[config.mk]
export PLATFORM = asap7
export DESIGN_NAME = rom_read_arbiter
export DESIGN_NICKNAME = d
export VERILOG_FILES = /design/src/rtl/rom_read_arbiter.sv
export SDC_FILE = /design/constraint.sdc
export NUM_CORES = 1
export LEC_CHECK = 0
export ABC_AREA = 1
export BUFFER_PORTS_ARGS = -buffer_cell BUFx2_ASAP7_75t_R
export CAP_MARGIN = 20
export CORE_MARGIN = 1.2
export CORE_UTILIZATION = 35
export CORNER = BC
export DETAILED_ROUTE_END_ITERATION = 16
export PLACE_DENSITY_LB_ADDON = 0.3
export SYNTH_ARGS = -nofsm -noshare
export SYNTH_HDL_FRONTEND = slang
export SYNTH_SLANG_ARGS = --single-unit
[constraint.sdc]
# times in ps, capacitances in fF
create_clock -name clk -period 203 [get_ports clk]
set_clock_uncertainty 20 [all_clocks]
set_input_delay 10.15 -clock clk [delete_from_list [all_inputs] [get_ports clk]]
set_output_delay 10.15 -clock clk [all_outputs]
set_load 1 [all_outputs]
[src/rtl/rom_read_arbiter.sv]
// Two-requester arbiter in front of a single synchronous ROM port. A has priority,
// and B is forced through after STARVE_MAX consecutive denials. Read data is steered back using a tag pipeline.
module rom_read_arbiter #(
    parameter int ADDR_W     = 11,
    parameter int DATA_W     = 8,
    parameter int RD_LAT     = 1,
    parameter int STARVE_MAX = 8
) (
    input  logic              clk,
    input  logic              rst_n,
    input  logic              a_req,
    input  logic [ADDR_W-1:0] a_addr,
    output logic              a_gnt,
    output logic              a_valid,
    output logic [DATA_W-1:0] a_data,
    input  logic              b_req,
    input  logic [ADDR_W-1:0] b_addr,
    output logic              b_gnt,
    output logic              b_valid,
    output logic [DATA_W-1:0] b_data,
    output logic [ADDR_W-1:0] rom_addr,
    input  logic [DATA_W-1:0] rom_data
);
    localparam int CNT_W = $clog2(STARVE_MAX + 1);

    logic [CNT_W-1:0]       starve_cnt_q, starve_cnt_d;
    logic [ADDR_W-1:0]      last_addr_q, last_addr_d;
    logic [RD_LAT-1:0][1:0] tag_q, tag_d;
    logic                   force_b;

    // Grants are gated by rst_n so that nothing is issued while reset is held.
    always_comb begin
        force_b = (starve_cnt_q == CNT_W'(STARVE_MAX));
        a_gnt   = 1'b0;
        b_gnt   = 1'b0;
        if (rst_n) begin
            if (a_req && (!b_req || !force_b))
                a_gnt = 1'b1;
            else if (b_req)
                b_gnt = 1'b1;
        end
    end

    always_comb begin
        rom_addr = '0;
        if (rst_n) begin
            if (a_gnt)
                rom_addr = a_addr;
            else if (b_gnt)
                rom_addr = b_addr;
            else
                rom_addr = last_addr_q;
        end
        last_addr_d = rom_addr;
    end

    always_comb begin
        starve_cnt_d = '0;
        if (b_req && !b_gnt)
            starve_cnt_d = force_b ? starve_cnt_q : starve_cnt_q + CNT_W'(1);
    end

    always_comb begin
        tag_d    = tag_q;
        tag_d[0] = {a_gnt, b_gnt};
        for (int i = 1; i < RD_LAT; i++)
            tag_d[i] = tag_q[i-1];
    end

    always_ff @(posedge clk or negedge rst_n) begin
        if (!rst_n) begin
            starve_cnt_q <= '0;
            last_addr_q  <= '0;
            tag_q        <= '0;
        end else begin
            starve_cnt_q <= starve_cnt_d;
            last_addr_q  <= last_addr_d;
            tag_q        <= tag_d;
        end
    end

    assign a_valid = tag_q[RD_LAT-1][1];
    assign b_valid = tag_q[RD_LAT-1][0];
    assign a_data  = rom_data;
    assign b_data  = rom_data;
endmodule

=== Word-level counts from Yosys, hierarchy flattened ===
Index checks and enable logic that the tools add are counted.

* Add/sub/neg operators: 1
* $mul: 0
* Div/mod/pow operators: 0
* Order comparisons: 0
* Equal/unequal tests: 2
* Shifts and indexed selects: 0
* Mux-type cells: 10
* Bitwise gates (word level): 0
* Reductions and logical operators: 6

{| class="wikitable"
|+ Operators with widths
! operator !! number
|-
| $mux W11 || 3
|-
| $mux W4 || 2
|-
| $mux W1 || 5
|-
| $add A4 B1 Y4 const B || 1
|-
| $eq A4 B4 Y1 const B || 1
|-
| $logic_not A1 Y1 || 3
|-
| $logic_and A1 B1 Y1 || 2
|-
| $ne A2 B2 Y1 const B || 1
|-
| $logic_or A1 B1 Y1 || 1
|}

* Bits in registers: 17
* Latch bits: 0
* RAM bits: 0
* Bits in read-only memories: 0
* Output and inout bits: 31
* Memories: 0

=== Logic depth before layout (Yosys ltp) ===
Gate-level depths: netlist (run 1).

* Depth after elaboration: 9
* Gate-level depth with buffers: 7

=== Worst setup path after synthesis (run 1) ===
Ideal clock, no wire load.

* Path type: register to register
* Start: register starve_cnt_q[0]
* End: register last_addr_q[0]
* Arrival: 147.4 ps
* Path slack: 20.1 ps
* Cell stages (with the launch flop): 7
* Path buffers: 1
* Path through: DFFASRHQNx1 > NAND2x1 > NOR2x1 > AOI21x1 > BUFx6f > AOI21x1 > AOI21x1

* Word-level cells in the longest chain between the ends: 9

{| class="wikitable"
|+ RTL lines
! what !! RTL line !! text
|-
| start: declaration || 26 || <nowiki>logic [CNT_W-1:0] starve_cnt_q, starve_cnt_d;</nowiki>
|-
| start signal: assignment || 76 || <nowiki>starve_cnt_q <= starve_cnt_d;</nowiki>
|-
| $eq A4 B4 Y1 (*) || 33 || <nowiki>force_b = (starve_cnt_q == CNT_W'(STARVE_MAX));</nowiki>
|-
| $logic_not A1 Y1 (*) || 37 || <nowiki>if (a_req && (!b_req || !force_b))</nowiki>
|-
| $logic_or A1 B1 Y1 (*) || 37 ||
|-
| $logic_and A1 B1 Y1 (*) || 37 ||
|-
| $mux W1 || 37 ||
|-
| $mux W1 || 36 || <nowiki>if (rst_n) begin</nowiki>
|-
| $mux W11 || 49 || <nowiki>else if (b_gnt)</nowiki>
|-
| $mux W11 (*) || 47 || <nowiki>if (a_gnt)</nowiki>
|-
| $mux W11 (*) || 46 || <nowiki>if (rst_n) begin</nowiki>
|-
| named net rom_addr[0] || 21 || <nowiki>output logic [ADDR_W-1:0] rom_addr,</nowiki>
|-
| end signal: assignment || 77 || <nowiki>last_addr_q <= last_addr_d;</nowiki>
|-
| end: declaration || 27 || <nowiki>logic [ADDR_W-1:0] last_addr_q, last_addr_d;</nowiki>
|}

The timed path passes the listed nets; every way through them passes the cells marked *.
A chain may end at the register's enable or synchronous reset.

=== Worst setup path in the final report (run 1) ===
* Start: register starve_cnt_q[1]
* End: output port rom_addr[6]

* Word-level cells in the longest chain between the ends: 9

{| class="wikitable"
|+ RTL lines
! what !! RTL line
|-
| $eq A4 B4 Y1 (*) || 33
|-
| $logic_not A1 Y1 (*) || 37
|-
| $logic_or A1 B1 Y1 (*) || 37
|-
| $logic_and A1 B1 Y1 (*) || 37
|-
| $mux W1 || 37
|-
| $mux W1 || 36
|-
| $mux W11 || 49
|-
| $mux W11 (*) || 47
|-
| $mux W11 (*) || 46
|-
| end: declaration || 21
|}

Every way passes the cells marked *; elsewhere a longest branch is shown, timed or not.

==> results of run 1 <==
[cell type report]
cell class / instances / area, um2 / share of cell area [%]
sequential: 17 / 6.444 / 23.89
multi-input combinational: 76 / 8.500 / 31.51
tap: 50 / 1.458 / 5.405
inverter: 18 / 0.8456 / 3.135
clock buffer: 4 / 0.2916 / 1.081
tie: 17 / 0.7436 / 2.757
timing repair buffer: 108 / 8.690 / 32.22
[cell families after synthesis]
family,count (synthesis)
AOI/OAI and AO/OA,45
buffers and inverters,42
other,1
DFF,17
xor gates and xnor gates,2
and+or+nand+nor,29
[what timing repair did]
| item | CTS | global route |
|---|---|---|
| endpoints found under the setup margin | 13 | 13 |
| gates resized for setup | 16 | 4 |
| hold buffers | 52 | 0 |
| endpoints found under the hold margin | 34 | 0 |
| pin swaps | 3 | 2 |
| setup buffers | 2 | 4 |
| cloned | 1 | 0 |
[report_power, final]
group	internal, mW	switching (mW)	total (mW)
clock	0.0264	0.0415	0.0678
combinational	0.0629	0.0635	0.126
sequential	0.0920	0.00328	0.0953
[routing by layer]
layer,vias to the layer above,share of wire (%),global-route usage [%]
M3,83,46,11.24
M7,-,0,0
M1,612,-,-
M2,799,39,13.22
M6,0,0,0.07294
M5,3,6.5,2.849
M4,48,8.2,2.237
[state kept, by name, indices dropped and copies added, names as in the netlist]
| signal | flops |
|---|---|
| tag_q | 2 |
| starve_cnt_q | 4 |
| last_addr_q | 11 |
[how the worst max path moves through the flow]
stage | startpoint | end | slack, ps | depth (start not counted)
2_1_floorplan | starve_cnt_q[0]$_DFFE_PN0P_ | last_addr_q[0]$_DFF_PN0_ | 20 | 6
3_3_place_gp | starve_cnt_q[2]$_DFFE_PN0P_ | rom_addr[5] | 21 | 8
3_5_place_dp | starve_cnt_q[2]$_DFFE_PN0P_ | rom_addr[6] | 18 | 8
4_1_cts | starve_cnt_q[1]$_DFFE_PN0P_ | rom_addr[6] | -19 | 7
5_1_grt | starve_cnt_q[1]$_DFFE_PN0P_ | rom_addr[5] | -24 | 7
6_report | starve_cnt_q[1]$_DFFE_PN0P_ | rom_addr[6] | -16 | 7
[cell usage in the layout (no fill, tap or decap)]
cell         synthesis  routed
AND2x2               2       1
AND2x4               0       1
AND3x1               9       9
AOI21x1             23      23
BUFx2               18      84
BUFx3                1      21
BUFx6f               4       7
DFFASRHQNx1         17      17
INVx1               16      15
INVx2                1       2
INVx3                1       1
NAND2x1              5       5
NAND2x2              1       1
NAND3x1              3       3
NOR2x1               8       8
NOR2x2               1       1
OAI21x1             22      22
TIEHIx1              1      17
XNOR2x2              1       1
XOR2x2               1       1
[worst max-delay path: stages, from the launching register on]
cell         delay (ps)
DFFASRHQNx1          47
NAND2x1              18
NOR2x1               13
AOI21x1              18
BUFx6f               21
OAI21x1              10
AOI21x1              12
BUFx3                15
==> results.md, run 1 <==
* Outcome: finished, violations left
* Failing checks: setup timing
* Worst EP required at 173 ps
* M4 WL at 35 um
* Worst r2r src: starve_cnt_q[1]$_DFFE_PN0P_
* Final worst slack at -16.29 ps
* Clk Latency, worst-skew pair at 32 ps
* PD cells at 10740 nW/um2
* Final Hold Vio Count at 0
* Vias in the first global route at 1536
* Compound-cell area share of the yosys netlist at 29.39%
* Unrepaired setup endpoints after global routing: yes
* H-tree depth at 1
* Crit path DAT at 189 ps
* HP Start: rom_data[0]
* Fin Setup TNS at -169.6 ps
* Avg Synthesized Cell Area at 0.1313 um2
* IO buf count at 40
* Area share of fa/ha/maj cells after synthesis at 0%
* Max Cap Violations at 0
* Io pins at 65
* Cell depth of the worst min-delay path at 0
* Horiz. Die Dim at 9.543 um
* Pleak at 13.51 nW
* Total Routed Length at 429 um
* Netlist cell types at 20
* WS Path Type: reg2out
* Vias at 1545
* Die footprint at 91.07 um2
* Top-area cell type share of the netlist area at 36.08%
* Util after Layout at 56.49%
* Hold Crit Endpoint: a_data[0]
* Final setup vio count at 13
* Ranking of synthesized cells by area: DFFASRHQNx1 36%, AOI21x1 15%, OAI21x1 14%
* Initial DRC Count at 46
* Largest family of logic cells by synthesized area: compound AO/OA/AOI/OAI gates
* Initial Util at 37.40%
* Gr ovfl total at 0
* Final cycle utilization of the critical path at 108.0%
* M2 WL at 166 um
* Core box area at 47.75 um2
* Final nets at 275
* Worst reg2reg setup slack at 9 ps
* Synth async-reset ratio at 100.0%
* Placed Area at 21.80 um2
* CTS max path bufs at 2
* M3 Wirelength at 198 um
* DPL Wire Length at 294.7 um
* Setup crit end kind: output pin
* Placed cell count at 227
* CTS clk-pin slew, worst paths at 21 ps
* XOR/XNOR Fraction of Synth Area at 1.796%
* Simple-Gate Fraction of Synth Area at 16.08%
* Routability-driven placement congestion ratio at 0.5296
* Area grow syn2layout at 51.02%
* VDD IR max at 2.538 mV
* Fin Hold WS at 0.3305 ps
* Crit Path Max Fanout at 9
* Synth area leader: DFFASRHQNx1
* DR WL/cell at 1.479 um
* CTS Buf Count at 3
* Layout fillers at 250
* Worst setup SP type: flop
* Fraction of layout instances using a drive strength above 1 at 50.42%
* Worst-margin pin slew at 43.91 ps
* Vias per cell at 5.328
* Sequential area share after synthesis at 36.08%
* Path depth of the worst reg2reg path at 8
* Most used DFF post-synth: DFFASRHQNx1
* GRT Overall Usage at 6.037%
* Die height at 9.543 um
* Largest net degree at the start of global routing at 28
* Clock Sinks at 17
* Post-Layout Cell Count at 290
* Register bit total from synthesis at 17
* Detailed-route DRC error count at 0
* Max frequency at 4560 MHz
* Critical R2R Capture: last_addr_q[10]$_DFF_PN0_
* Most frequent cell after synthesis: AOI21x1
* Row count at 25
* Design area at 26.97 um2
* Antenna Diode Count at 0
* Min Tclk post-route at 219.3 ps
* Mapped Cells at 136
* Routed Antenna Nets at 0
* Pwr Total at 0.2896 mW
* Max-slew headroom at 86.28%
* Post-synth top cells: 23 x AOI21x1, 22 x OAI21x1, 18 x BUFx2, 17 x DFFASRHQNx1, 16 x INVx1
* Slew Limit Fails at 0
* Pre-antenna DRT Iters at 4
* Post-Syn Area at 17.86 um2
* CTS tree: built
* Worst hold path class: in2out
* Synth warn at 1
* Clock root buffer: BUFx2
* First-pass GRT wire length at 701 um
* Dpl ws at 17.76 ps
Note: power is estimated with default switching activity, not from simulation.
==> inputs of run 2 (changes only) <==
--- a/config.mk
+++ b/config.mk
@@ -8,7 +8,7 @@
 export ABC_AREA = 1
 export BUFFER_PORTS_ARGS = -buffer_cell BUFx2_ASAP7_75t_R
 export CAP_MARGIN = 20
-export CORE_MARGIN = 1.2
+export CORE_MARGIN = 1.5
 export CORE_UTILIZATION = 35
 export CORNER = BC
 export DETAILED_ROUTE_END_ITERATION = 16
==> run 2 against run 1 <==
Effect of this change:
- the run still ends with setup timing unresolved
- clock power fell by 1%
- sequential power hardly changed
- clock-buffer cell count stayed put
- design area increased by 1.0%
- power grew 0.74%
- critical path depth stayed put
- setup slack better by 2.8 ps
- register-to-register slack is essentially flat
- routed wire length fell by 1.6%
- non-clock buffer count is 3 higher
- utilization down 2.0 points
- sequential share of layout area shrank 0.24 points
- largest cell class unchanged
==> results.md, run 2 (synthesis results as in run 1) <==
* Outcome: finished, violations left
* Failing checks: setup timing
* WS Path Type: reg2out
* Row count at 26 (+4.0%)
* Routability-driven placement congestion ratio at 0.5134 (-3.1%)
* Setup crit end kind: output pin
* Pre-antenna DRT Iters at 3 (-1)
* PD cells at 10710 nW/um2 (-0.28%)
* Top Registers: last_addr_q (11), starve_cnt_q (4), tag_q (2)
* Final nets at 278 (+1.1%)
* Multi-input gate area at 8.500 um2 (unchanged)
* CTS clk-pin slew, worst paths at 22 ps (about the same)
* Register area at 6.444 um2 (unchanged)
* Worst setup SP type: flop
* Largest net degree at the start of global routing at 31 (+11%)
* First-pass GRT wire length at 677 um (-3.4%)
* DR WL/cell at 1.431 um (-3.3%)
* Fraction of layout instances using a drive strength above 1 at 51.85% (+1.4 points)
* Io pins at 65 (unchanged)
* Clk Latency, worst-skew pair at 33 ps (about the same)
* Post-Layout Cell Count at 295 (+1.7%)
* Antenna Diode Count at 0 (unchanged)
* Max frequency at 4619 MHz (+1.3%)
* Worst-margin pin slew at 44.90 ps (+0.9891 ps)
* IO buf count at 40 (unchanged)
* Min Tclk post-route at 216.5 ps (-2.811 ps)
* Worst EP required at 173 ps (about the same)
* Initial DRC Count at 30 (-35%)
* DPL Wire Length at 303.4 um (+3.0%)
* Seq pwr share at 32.6% (-0.3 points)
* Internal at 0.1839 mW (+1.4%)
* Pleak at 13.84 nW (+2.4%)
* H-tree depth at 1 (unchanged)
* Largest register FFs at 11 (unchanged)
* Detailed-route DRC error count at 0 (unchanged)
* Most flop-heavy register: last_addr_q
* Max Cap Violations at 0 (unchanged)
* Fin Hold WS at 0.3321 ps (+0.001565 ps)
* Crit Path Max Fanout at 11 (+2)
* Final worst slack at -13.48 ps (+2.811 ps)
* Die footprint at 102.9 um2 (+13%)
* Placed cell count at 230 (+1.3%)
* Fin Setup TNS at -137.3 ps (+32.23 ps)
* Util after Layout at 54.46% (-2.0 points)
* CTS max path bufs at 2 (unchanged)
* Final setup vio count at 13 (unchanged)
* Most common cell after layout, fill and taps aside: BUFx2
* Vias at 1545 (unchanged)
* Power share of the combinational group at 44.3% (+0.6 points)
* Clock root buffer: BUFx2
* Gr ovfl total at 0 (unchanged)
* Crit path DAT at 186 ps (-3 ps)
* Layout fillers at 284 (+14%)
* GRT Overall Usage at 5.207% (-0.83 points)
* Worst hold path class: in2out
* Core box area at 50.04 um2 (+4.8%)
* Final cycle utilization of the critical path at 106.6% (-1.4 points)
* Unrepaired setup endpoints after global routing: yes
* Clock Sinks at 17 (unchanged)
* Initial Util at 35.69% (-1.7 points)
* Sw frac at 36.95% (-0.42 points)
* VDD IR max at 2.596 mV (+2.3%)
* CTS tree: built
* Clock Power Share at 23.0% (-0.4 points)
* Total Routed Length at 422 um (-1.6%)
* Vias per cell at 5.237 (-1.7%)
* Commonest non-fill, non-tap cells in the layout: 80 x BUFx2, 30 x BUFx3, 23 x AOI21x1, 22 x OAI21x1
* Routed Antenna Nets at 0 (unchanged)
* Area grow syn2layout at 52.58%
* Final Hold Vio Count at 0 (unchanged)
* Max-slew headroom at 85.97% (-0.31 points)
* Horiz. Die Dim at 10.14 um (+6.3%)
* Slew Limit Fails at 0 (unchanged)
* Psw at 0.1078 mW (-0.39%)
* Vias in the first global route at 1519 (-1.1%)
* Die height at 10.14 um (+6.3%)
* CTS Buf Count at 3 (unchanged)
-- run 2: per-layer routing --
layer  global-route usage (%)  wire length, um
M2                      11.13              160
M3                      10.01              193
M4                      1.815               38
M5                      2.341               29
M6                     0.1928                0
M7                          0                0
-- run 2: what timing repair did --
action | CTS | global route
pin swaps | 4 | 1
setup endpoints to repair | 13 | 13
setup buffers | 8 | 6
gates resized for setup | 14 | 4
hold buffers | 47 | 0
hold endpoints to repair | 33 | 0
gates cloned | 0 | 0
-- run 2: final timing paths --
| path | startpoint | end | cells after the start | slack [ps] |
|---|---|---|---|---|
| worst max-delay path | starve_cnt_q[1]$_DFFE_PN0P_ | rom_addr[9] | 7 | -13 |
| worst min-delay path | rom_data[2] | a_data[2] | 0 | 0.3 |
| worst max register to register | starve_cnt_q[1]$_DFFE_PN0P_ | last_addr_q[9]$_DFF_PN0_ | 8 | 7 |
| worst min register to register | last_addr_q[3]$_DFF_PN0_ | last_addr_q[3]$_DFF_PN0_ | 4 | 38 |
| max in group asynchronous | rst_n | tag_q[1]$_DFF_PN0_ | 4 | 135 |
| min in group asynchronous | rst_n | last_addr_q[3]$_DFF_PN0_ | 4 | 4 |
-- run 2: critical path: stages (launching register included) --
cell and delay [ps]:
DFFASRHQNx1 47, NAND2x1 17, NOR2x1 14, AOI21x1 16
BUFx6f 20, AOI21x1 10, AOI21x1 11, BUFx2 16
-- run 2: area by class of cell --
class	instances	share of cell area [%]
Tie cell	17	2.729
Multi-Input combinational cell	76	31.19
Inverter	18	3.157
Tap cell	52	5.564
Timing Repair Buffer	111	32.64
Sequential cell	17	23.65
Clock buffer	4	1.070
-- run 2: power groups by stage --
stage,Sequential [mW],Clock [mW],Combinational (mW)
after floorplan,0.0990,0,0.0704
after global placement,0.0979,0,0.0927
final,0.0952,0.0671,0.129
after global routing,0.0956,0.0717,0.136
after detailed placement,0.0980,0,0.0934
after CTS,0.0953,0.0689,0.124
-- run 2: stage by stage --
stage / total power, mW / cell area, um2 / worst slack, ps
final: 0.2917 / 27.25 / -13.48
after detailed placement: 0.1914 / 21.88 / 18.99
after CTS: 0.2885 / 26.62 / -12.79
after floorplan: 0.1693 / 18.56 / 20.12
after global placement: 0.1906 / 21.88 / 20.74
after global routing: 0.3032 / 27.25 / -22.35
